==> src/rtl/i2s_rx.sv <==
// rtl/i2s_rx.sv - Philips I2S receiver oversampled in clk_sys; optional frame check via I2S_RX_FRAMECHK_EN
module i2s_rx #(
    parameter int SAMPLE_W    = 16,
    parameter int SYNC_STAGES = 2
) (
    input  logic                clk_sys,
    input  logic                reset_n,
    input  logic                sclk,
    input  logic                lrclk,
    input  logic                sdata,
    output logic [SAMPLE_W-1:0] left_chan,
    output logic [SAMPLE_W-1:0] right_chan,
    output logic                sample_valid,
    output logic                frame_err
);

    typedef enum logic [1:0] {
        ST_SYNC  = 2'd0,
        ST_LEFT  = 2'd1,
        ST_RIGHT = 2'd2
    } state_t;

    // Single set bit at the MSB; shifted right by the bit count it marks the write position.
    // Once the count reaches SAMPLE_W the mask becomes zero, which truncates longer slots.
    localparam logic [SAMPLE_W-1:0] MSB_ONE = {1'b1, {(SAMPLE_W-1){1'b0}}};

    logic [SYNC_STAGES-1:0] sclk_sync_q;
    logic [SYNC_STAGES-1:0] lr_sync_q;
    logic [SYNC_STAGES-1:0] sd_sync_q;
    logic                   sclk_dly_q;

    logic                   bit_evt_q;
    logic                   lr_bit_q;
    logic                   sd_bit_q;
    logic                   prev_lr_q;

    state_t                 state_q;
    state_t                 state_d;

    logic                   boundary;
    logic                   accum;
    logic                   chan_start;
    logic                   close_left;
    logic                   close_right;
    logic                   deliver_ok;

    logic [5:0]             cnt_q;
    logic [5:0]             cnt_inc;
    logic [SAMPLE_W-1:0]    bit_mask;
    logic [SAMPLE_W-1:0]    work_q;
    logic [SAMPLE_W-1:0]    work_bit;
    logic [SAMPLE_W-1:0]    left_hold_q;
    logic [SAMPLE_W-1:0]    pend_left_q;
    logic [SAMPLE_W-1:0]    pend_right_q;
    logic                   deliver_q;

    logic [SAMPLE_W-1:0]    left_chan_q;
    logic [SAMPLE_W-1:0]    right_chan_q;
    logic                   sample_valid_q;

    // Synchronize the three asynchronous I2S inputs plus the sclk delay flop for edge detection
    always_ff @(posedge clk_sys) begin
        if (!reset_n) begin
            sclk_sync_q <= '0;
            lr_sync_q   <= '0;
            sd_sync_q   <= '0;
            sclk_dly_q  <= 1'b0;
        end else begin
            sclk_sync_q <= {sclk_sync_q[SYNC_STAGES-2:0], sclk};
            lr_sync_q   <= {lr_sync_q[SYNC_STAGES-2:0], lrclk};
            sd_sync_q   <= {sd_sync_q[SYNC_STAGES-2:0], sdata};
            sclk_dly_q  <= sclk_sync_q[SYNC_STAGES-1];
        end
    end

    // Register the bit event together with lrclk/sdata taken from the same synchronizer stage
    always_ff @(posedge clk_sys) begin
        if (!reset_n) begin
            bit_evt_q <= 1'b0;
            lr_bit_q  <= 1'b0;
            sd_bit_q  <= 1'b0;
            prev_lr_q <= 1'b0;
        end else begin
            bit_evt_q <= sclk_sync_q[SYNC_STAGES-1] & ~sclk_dly_q;
            lr_bit_q  <= lr_sync_q[SYNC_STAGES-1];
            sd_bit_q  <= sd_sync_q[SYNC_STAGES-1];
            if (bit_evt_q) begin
                prev_lr_q <= lr_bit_q;
            end
        end
    end

    // A boundary is a bit event whose word select differs from the previous bit event
    assign boundary = bit_evt_q && (lr_bit_q != prev_lr_q);

    // Channel state register
    always_ff @(posedge clk_sys) begin
        if (!reset_n) begin
            state_q <= ST_SYNC;
        end else begin
            state_q <= state_d;
        end
    end

    // Next-state logic: only 1->0 boundaries enter LEFT, only 0->1 boundaries enter RIGHT
    always_comb begin
        state_d = state_q;
        case (state_q)
            ST_SYNC:  if (boundary && !lr_bit_q) state_d = ST_LEFT;
            ST_LEFT:  if (boundary && lr_bit_q)  state_d = ST_RIGHT;
            ST_RIGHT: if (boundary && !lr_bit_q) state_d = ST_LEFT;
            default:  state_d = ST_SYNC;
        endcase
    end

    // Output decode: which datapath action the current bit event triggers
    always_comb begin
        accum       = 1'b0;
        chan_start  = 1'b0;
        close_left  = 1'b0;
        close_right = 1'b0;
        case (state_q)
            ST_SYNC: begin
                chan_start = boundary && !lr_bit_q;
            end
            ST_LEFT: begin
                accum      = bit_evt_q;
                close_left = boundary && lr_bit_q;
                chan_start = close_left;
            end
            ST_RIGHT: begin
                accum       = bit_evt_q;
                close_right = boundary && !lr_bit_q;
                chan_start  = close_right;
            end
            default: begin
                accum = 1'b0;
            end
        endcase
    end

    assign cnt_inc  = (cnt_q == 6'd63) ? 6'd63 : cnt_q + 6'd1;
    assign bit_mask = MSB_ONE >> cnt_q;
    // Working register including the bit of the current event (the closing LSB on a boundary)
    assign work_bit = sd_bit_q ? (work_q | bit_mask) : work_q;

`ifdef I2S_RX_FRAMECHK_EN
    localparam logic [6:0] SAMPLE_W_L = 7'(SAMPLE_W);

    logic chan_short;
    logic frame_bad;
    logic left_short_q;
    logic err_q;
    logic frame_err_q;

    assign chan_short = ({1'b0, cnt_inc} < SAMPLE_W_L);
    assign frame_bad  = left_short_q | chan_short;
    assign deliver_ok = close_right & ~frame_bad;
    assign frame_err  = frame_err_q;

    // Remember a short left channel and flag the frame when the right channel closes
    always_ff @(posedge clk_sys) begin
        if (!reset_n) begin
            left_short_q <= 1'b0;
            err_q        <= 1'b0;
            frame_err_q  <= 1'b0;
        end else begin
            if (close_left) begin
                left_short_q <= chan_short;
            end
            err_q       <= close_right & frame_bad;
            frame_err_q <= err_q;
        end
    end
`else
    assign deliver_ok = close_right;
    assign frame_err  = 1'b0;
`endif

    // Bit accumulation, left holding register and the frame handed to the output stage
    always_ff @(posedge clk_sys) begin
        if (!reset_n) begin
            cnt_q        <= '0;
            work_q       <= '0;
            left_hold_q  <= '0;
            pend_left_q  <= '0;
            pend_right_q <= '0;
            deliver_q    <= 1'b0;
        end else begin
            if (chan_start) begin
                cnt_q  <= '0;
                work_q <= '0;
            end else if (accum) begin
                cnt_q  <= cnt_inc;
                work_q <= work_bit;
            end
            if (close_left) begin
                left_hold_q <= work_bit;
            end
            if (deliver_ok) begin
                pend_left_q  <= left_hold_q;
                pend_right_q <= work_bit;
            end
            deliver_q <= deliver_ok;
        end
    end

    // Output registers update only together with sample_valid so both channels stay paired
    always_ff @(posedge clk_sys) begin
        if (!reset_n) begin
            left_chan_q    <= '0;
            right_chan_q   <= '0;
            sample_valid_q <= 1'b0;
        end else begin
            if (deliver_q) begin
                left_chan_q  <= pend_left_q;
                right_chan_q <= pend_right_q;
            end
            sample_valid_q <= deliver_q;
        end
    end

    assign left_chan    = left_chan_q;
    assign right_chan   = right_chan_q;
    assign sample_valid = sample_valid_q;

endmodule

==> config.mk <==
export PLATFORM = asap7
export DESIGN_NAME = i2s_rx
export DESIGN_NICKNAME = d
export VERILOG_FILES = /design/src/rtl/i2s_rx.sv
export SDC_FILE = /design/constraint.sdc
export NUM_CORES = 1
export LEC_CHECK = 0
export BUFFER_PORTS_ARGS = -buffer_cell BUFx2_ASAP7_75t_R
export CAP_MARGIN = 25
export CELL_PAD_IN_SITES_DETAIL_PLACEMENT = 1
export CELL_PAD_IN_SITES_GLOBAL_PLACEMENT = 2
export CORE_ASPECT_RATIO = 0.75
export CORE_MARGIN = 2.5
export CORE_UTILIZATION = 36
export CORNER = BC
export DETAILED_ROUTE_END_ITERATION = 16
export GPL_ROUTABILITY_DRIVEN = 0
export GPL_TIMING_DRIVEN = 0
export PLACE_DENSITY_LB_ADDON = 0.1
export RECOVER_POWER = 50
export SKIP_LAST_GASP = 1
export SLEW_MARGIN = 0
export SYNTH_ARGS = -nofsm -noshare
export SYNTH_HDL_FRONTEND = slang
export SYNTH_SLANG_ARGS = --single-unit
==> constraint.sdc <==
# times in ps, capacitances in fF
create_clock -name clk_sys -period 170 [get_ports clk_sys]
set_clock_uncertainty 10 [all_clocks]
set_input_delay 17 -clock clk_sys [delete_from_list [all_inputs] [get_ports clk_sys]]
set_output_delay 17 -clock clk_sys [all_outputs]
set_load 2 [all_outputs]
==> metrics.txt, run 1 <==
Worst R2R Start state_q[1]$_SDFFE_PN0P_; failing checks setup timing; Max stage delay cell, worst path OR5x1; Register Area 34.16 µm²; DP Wirelength 1081 µm; Fillers 1177; Total Routing Usage GR 5.108%; max frequency 5391 MHz; R2R Setup Slk -15 ps; DRC 0; TritonCTS Sinks 117; CP Max Fanout 5; total die area 362.9 µm²; Worst Path Buf+Inv 1; sequence of cells on the critical path BUFx3, XNOR2x1, OR5x1, OR3x1, OA211x2; Max-slew headroom 85.85%; share of cells above drive strength 1 43.58%; grt total ovfl 0; nets in the synthesized netlist 531; top-count cell post-synth DFFHQNx1; DRT Pass-1 Iters 4; CP Class register to register; Synth area leader DFFHQNx1; total chip power 0.002549 W; Hold Vio Cnt, Final 0; Multi-input gate area 29.36 µm²; max incr delay on CP 41 ps; final setup margin -15.50 ps; PwrDens 29260 nW/µm²; FF-to-FF End cnt_q[3]$_SDFFE_PP0P_; IO Pins 39; Die Width 21.18 µm; core area 191.2 µm²; hold_sp sclk; worst min path class primary input to register; Most used DFF post-synth DFFHQNx1; Final #Nets 623; Die Ht 17.13 µm; Initial Util 36.97%; mean number of vias per cell 6.421; WL/cell 2.108 µm; # diodes 0; Setup crit start kind register; Post-Synthesis Cell Area 70.68 µm²; CTS tree built; hold_ws 5.368 ps; Flop pwr share 41.1%; # port buffers 37; Util after Layout 45.58%; Worst Tran Pin Value 45.28 ps; clock share of power 56.7%; crit path DAT 233 ps; routed wire length 1516 µm; vias in the first global route 4535; status finished with violations; register clock-pin slew on the reported worst setup and hold paths 12 ps; CP required 218 ps; Worst-Skew Late Latency 61 ps; Min-Delay Path Depth 6; CTS Buf Count 17; Root Buffer BUFx4; final max-slew violation count 0; Setup crit end kind register; Mapped Cells 526; asr flop ratio synth 0%; post-synth top area share 48.27%; VDD IR max 0.01191 V; initial DRC count 143; # setup viols final 70; Switching Fraction 18.80%; Psw 0.0004792 W; Avg Inst Size Synth 0.1344 µm²; design internal power 0.002070 W; Commonest cells post-synth DFFHQNx1 (117), INVx1 (93), NAND2x1 (69), OA211x2 (69); FP Rows 44; length in cells of the worst reg-to-reg path 5; period utilization 109.1%; first-pass GRT wire length 2362 µm; library cells used by synthesis 27; top post-synthesis cells by area DFFHQNx1 (48%), OA211x2 (11%), NAND2x1 (8.5%); YS warnings 1; Comb pwr share 2.2%; via count 4617; register bit total from synthesis 117; Max-Cap Viols 0; hold endpoint sclk_sync_q[0]$_SDFF_PN0_; CP top delay family simple AND/OR/NAND/NOR gates; minimum clock period 185.5 ps; CTS max path bufs 2; RSZ-0062 raised after global routing yes; sequential area share after synthesis 48.27%; post-route ant nets 0; largest net degree at the start of global routing 17; Area growth, synth to finish 23.27%; H-tree Lvls 4; leakage dissipation 63.28 nW
==> per-stage QoR <==
step / worst slack (ps) / cells / setup TNS [ps] / cell area, µm²
floorplan: -18.73 / 526 / -536.8 / 71.21
global placement: -27.83 / 651 / -1261 / 76.47
detailed placement: -28.25 / 651 / -1287 / 76.47
CTS: -12.69 / 717 / -476.0 / 86.65
global route: -17.06 / 719 / -790.6 / 87.13
finish: -15.50 / 719 / -559.1 / 87.13
==> cell families after synthesis <==
group	Yosys count	synth area share, %
xor+xnor	1	0.2475
flops	117	48.27
buf+inv	135	11.06
simple gates	130	16.79
other cells	1	0.06188
compound gates	142	23.58
==> worst reg2reg max path, stage delays in order, from the launching register on <==
cell and delay, ps:
DFFHQNx1 41, BUFx3 19, XNOR2x1 20, OR5x1 42, OR3x1 25, OA211x2 26
==> power by group through the flow <==
stage                     clock [W]  combinational (W)  sequential (W)
final                       0.00145          0.0000564         0.00105
after global routing        0.00150          0.0000593         0.00105
after CTS                   0.00146          0.0000562         0.00105
after detailed placement          0          0.0000419         0.00108
after global placement            0          0.0000416         0.00108
after floorplan                   0          0.0000323         0.00108
==> how the worst max path moves through the flow <==
stage	from	to	slack, ps	depth (start not counted)
after floorplan	prev_lr_q$_SDFFE_PN0P_	left_hold_q[0]$_SDFFE_PN0P_	-19	7
after global placement	state_q[1]$_SDFFE_PN0P_	work_q[10]$_SDFFE_PP0P_	-28	6
after detailed placement	prev_lr_q$_SDFFE_PN0P_	work_q[10]$_SDFFE_PP0P_	-28	6
after CTS	state_q[0]$_SDFFE_PN0P_	pend_left_q[8]$_SDFFE_PN0P_	-13	7
after global routing	state_q[0]$_SDFFE_PN0P_	pend_right_q[2]$_SDFFE_PN0P_	-17	8
final	state_q[1]$_SDFFE_PN0P_	cnt_q[3]$_SDFFE_PP0P_	-15	5
==> layer usage <==
layer / up-vias / part of all wire, % / global-route usage [%] / wire (µm)
M1: 1908 / - / - / -
M2: 2534 / 47 / 12.08 / 716
M3: 133 / 46 / 9.616 / 699
M4: 42 / 4.5 / 1.726 / 68
M5: 0 / 2.0 / 1.356 / 30
M6: 0 / 0 / 0 / 0
M7: - / 0 / 0 / 0
==> cell usage in the layout, fill, tap and decap left out, types with 13 or more instances in the layout <==
master / instances
OA21x2: 29
OAI22x1: 17
BUFx2: 77
DFFHQNx1: 114
OA211x2: 69
BUFx6f: 19
OR3x1: 13
BUFx3: 16
OAI21x1: 19
INVx1: 90
BUFx10: 16
NOR2x1: 20
NAND2x1: 60
==> cell type report <==
type                            instances  area share (%)
Buffer                                 39           4.635
Clock buffer                           30           6.995
Clock inverter                          2          0.1673
Inverter                               94           4.786
Multi-Input combinational cell        273           33.70
Sequential cell                       117           39.21
Tap cell                               88           2.945
Tie cell                                1         0.05020
Timing Repair Buffer                   75           7.513
==> timing repair <==
action                                 in CTS  in global routing
pin swaps                                  35                 14
gates resized for setup                    35                  9
endpoints found under the hold margin      30                  0
setup buffers                              15                  2
setup endpoints to repair                  70                 70
cloned                                      5                  0
hold buffers                               16                  0
==> flip-flops by register name, summed over array words and instances, names as in the netlist, 6 cells and up <==
| name | flops |
|---|---|
| work_q | 16 |
| cnt_q | 6 |
| pend_right_q | 16 |
| left_chan | 16 |
| pend_left_q | 16 |
| right_chan | 16 |
| left_hold_q | 16 |
Note: power is estimated with default switching activity, not from simulation.
==> inputs of run 2 (changes only) <==
--- a/config.mk
+++ b/config.mk
@@ -11,7 +11,7 @@
 export CELL_PAD_IN_SITES_GLOBAL_PLACEMENT = 2
 export CORE_ASPECT_RATIO = 0.75
 export CORE_MARGIN = 2.5
-export CORE_UTILIZATION = 36
+export CORE_UTILIZATION = 40
 export CORNER = BC
 export DETAILED_ROUTE_END_ITERATION = 16
 export GPL_ROUTABILITY_DRIVEN = 0
==> constraint.sdc (replaced) <==
# times in ps, capacitances in fF
create_clock -name clk_sys -period 172 [get_ports clk_sys]
set_clock_uncertainty 10 [all_clocks]
set_input_delay 17.2 -clock clk_sys [delete_from_list [all_inputs] [get_ports clk_sys]]
set_output_delay 17.2 -clock clk_sys [all_outputs]
set_load 2 [all_outputs]
==> run 2 against run 1 <==
  * The flow still finishes with violations (setup timing)
  * Non-clock buffer count down 1
  * Worst setup slack better by 3.1 ps
  * Critical path depth unchanged
  * Clock power down 7%
  * Total power down 4.3%
  * First-iteration DRC count up 15%
  * Final cell count down 0.97%
  * Global-route usage up 0.34 points
  * Wire length down 5.3%
  * Critical endpoint unchanged
  * Highest routed layer unchanged
==> metrics.txt, run 2 (synthesized netlist as in run 1, its figures left out) <==
CP required 220 ps; CTS Buf Count 17; period utilization 107.2%; register clock-pin slew on the reported worst setup and hold paths 11 ps; largest net degree at the start of global routing 17; final setup margin -12.38 ps; worst min path class primary input to register; Die Width 20.35 µm; max incr delay on CP 41 ps; minimum clock period 184.4 ps; hold_sp sdata; Die Ht 16.51 µm; max frequency 5424 MHz; PwrDens 28260 nW/µm²; Setup crit start kind register; cell count after placement 645; sequence of cells on the critical path BUFx3, XNOR2x1, OR5x1, OR3x1, OA211x2; Fillers 1119; CTS tree built; CTS max path bufs 2; Register Area 34.15 µm²; Area growth, synth to finish 22.13%; Worst Path Buf+Inv 1; WL/cell 2.015 µm; most frequent cells in the layout DFFHQNx1 (115), INVx1 (89), BUFx2 (77); DP Wirelength 1039 µm; status finished with violations; # setup viols final 63; CP Class register to register; crit path DAT 232 ps; IO Pins 39; Max-Cap Viols 0; hold_ws 5.805 ps; mean number of vias per cell 6.515; final max-slew violation count 0; post-route ant nets 0; Max stage delay cell, worst path OR5x1; Util after Layout 51.03%; grt total ovfl 0; first-pass GRT wire length 2299 µm; Initial Util 41.78%; Max-slew headroom 85.63%; Worst-Skew Late Latency 61 ps; Final #Nets 622; Critical Path Stages 5; Hold Vio Cnt, Final 0; RSZ-0062 raised after global routing yes; initial DRC count 165; Setup crit end kind register; VDD IR max 0.009948 V; routed wire length 1435 µm; # port buffers 37; Root Buffer BUFx4; leakage dissipation 62.39 nW; TritonCTS Sinks 117; share of cells above drive strength 1 43.02%; commonest non-fill, non-tap cell in the layout DFFHQNx1; CP Max Fanout 5; Min-Delay Path Depth 6; via count 4639; FP Rows 41; H-tree Lvls 4; DRT Pass-1 Iters 4; CP top delay family simple AND/OR/NAND/NOR gates; core area 169.2 µm²; vias in the first global route 4541; Worst Tran Pin Value 45.97 ps; Total Routing Usage GR 5.448%; dpl cell area 76.27 µm²; critical path startpoint state_q[1]$_SDFFE_PN0P_; length in cells of the worst reg-to-reg path 5; DRC 0; Worst R2R Start state_q[1]$_SDFFE_PN0P_; non-filler cells, final 712; final instance area 86.33 µm²; total chip power 0.002439 W; total die area 336.0 µm²; failing checks setup timing; Multi-input gate area 29.19 µm²; # diodes 0
run 2: routing by layer:
metal | GRT usage, % | up-vias | wire length, µm
M7 | 0 | - | 0
M6 | 0 | 0 | 0
M5 | 1.756 | 0 | 41
M4 | 2.085 | 42 | 83
M3 | 10.08 | 141 | 644
M2 | 12.71 | 2550 | 665
M1 | - | 1906 | -
run 2: final timing paths:
kind,endpoint,slack (ps)
hold / removal,sd_sync_q[0]$_SDFF_PN0_,6
setup reg to reg,cnt_q[3]$_SDFFE_PP0P_,-12
hold reg to reg,lr_bit_q$_SDFF_PN0_,22
setup / recovery,cnt_q[3]$_SDFFE_PP0P_,-12
run 2: area by class of cell:
type	instances	area share, %
Inverter	94	4.847
Clock buffer	29	6.502
Timing Repair Buffer	73	7.414
Buffer	40	4.763
Tie cell	1	0.05067
Clock inverter	3	0.2871
Sequential cell	117	39.55
Multi-Input combinational cell	273	33.81
Tap cell	82	2.770
run 2: worst min-delay path, cell delays in order:
cell and delay, ps:
BUFx2 10, BUFx2 12, BUFx2 12, BUFx2 12
AND2x2 12, BUFx2 12
run 2: metrics by stage:
stage / setup TNS, ps / setup WS [ps]
6_report: -416.5 / -12.38
2_1_floorplan: -432.9 / -16.73
3_3_place_gp: -1081 / -25.66
4_1_cts: -440.3 / -12.02
3_5_place_dp: -1087 / -25.63
5_1_grt: -675.0 / -15.65
run 2: what timing repair did:
action                     4_1_cts  5_1_grt
setup buffers                   13        4
resized for setup               26       12
pin swaps                       18       14
hold endpoints to repair        29        0
hold buffers                    16        0
cloned                           3        0
setup endpoints to repair       69       71
run 2: power by group:
| part | internal, W | switching, W | total [W] |
|---|---|---|---|
| Sequential | 0.00103 | 0.00000227 | 0.00103 |
| Combinational | 0.0000243 | 0.0000331 | 0.0000574 |
| Clock | 0.000911 | 0.000436 | 0.00135 |
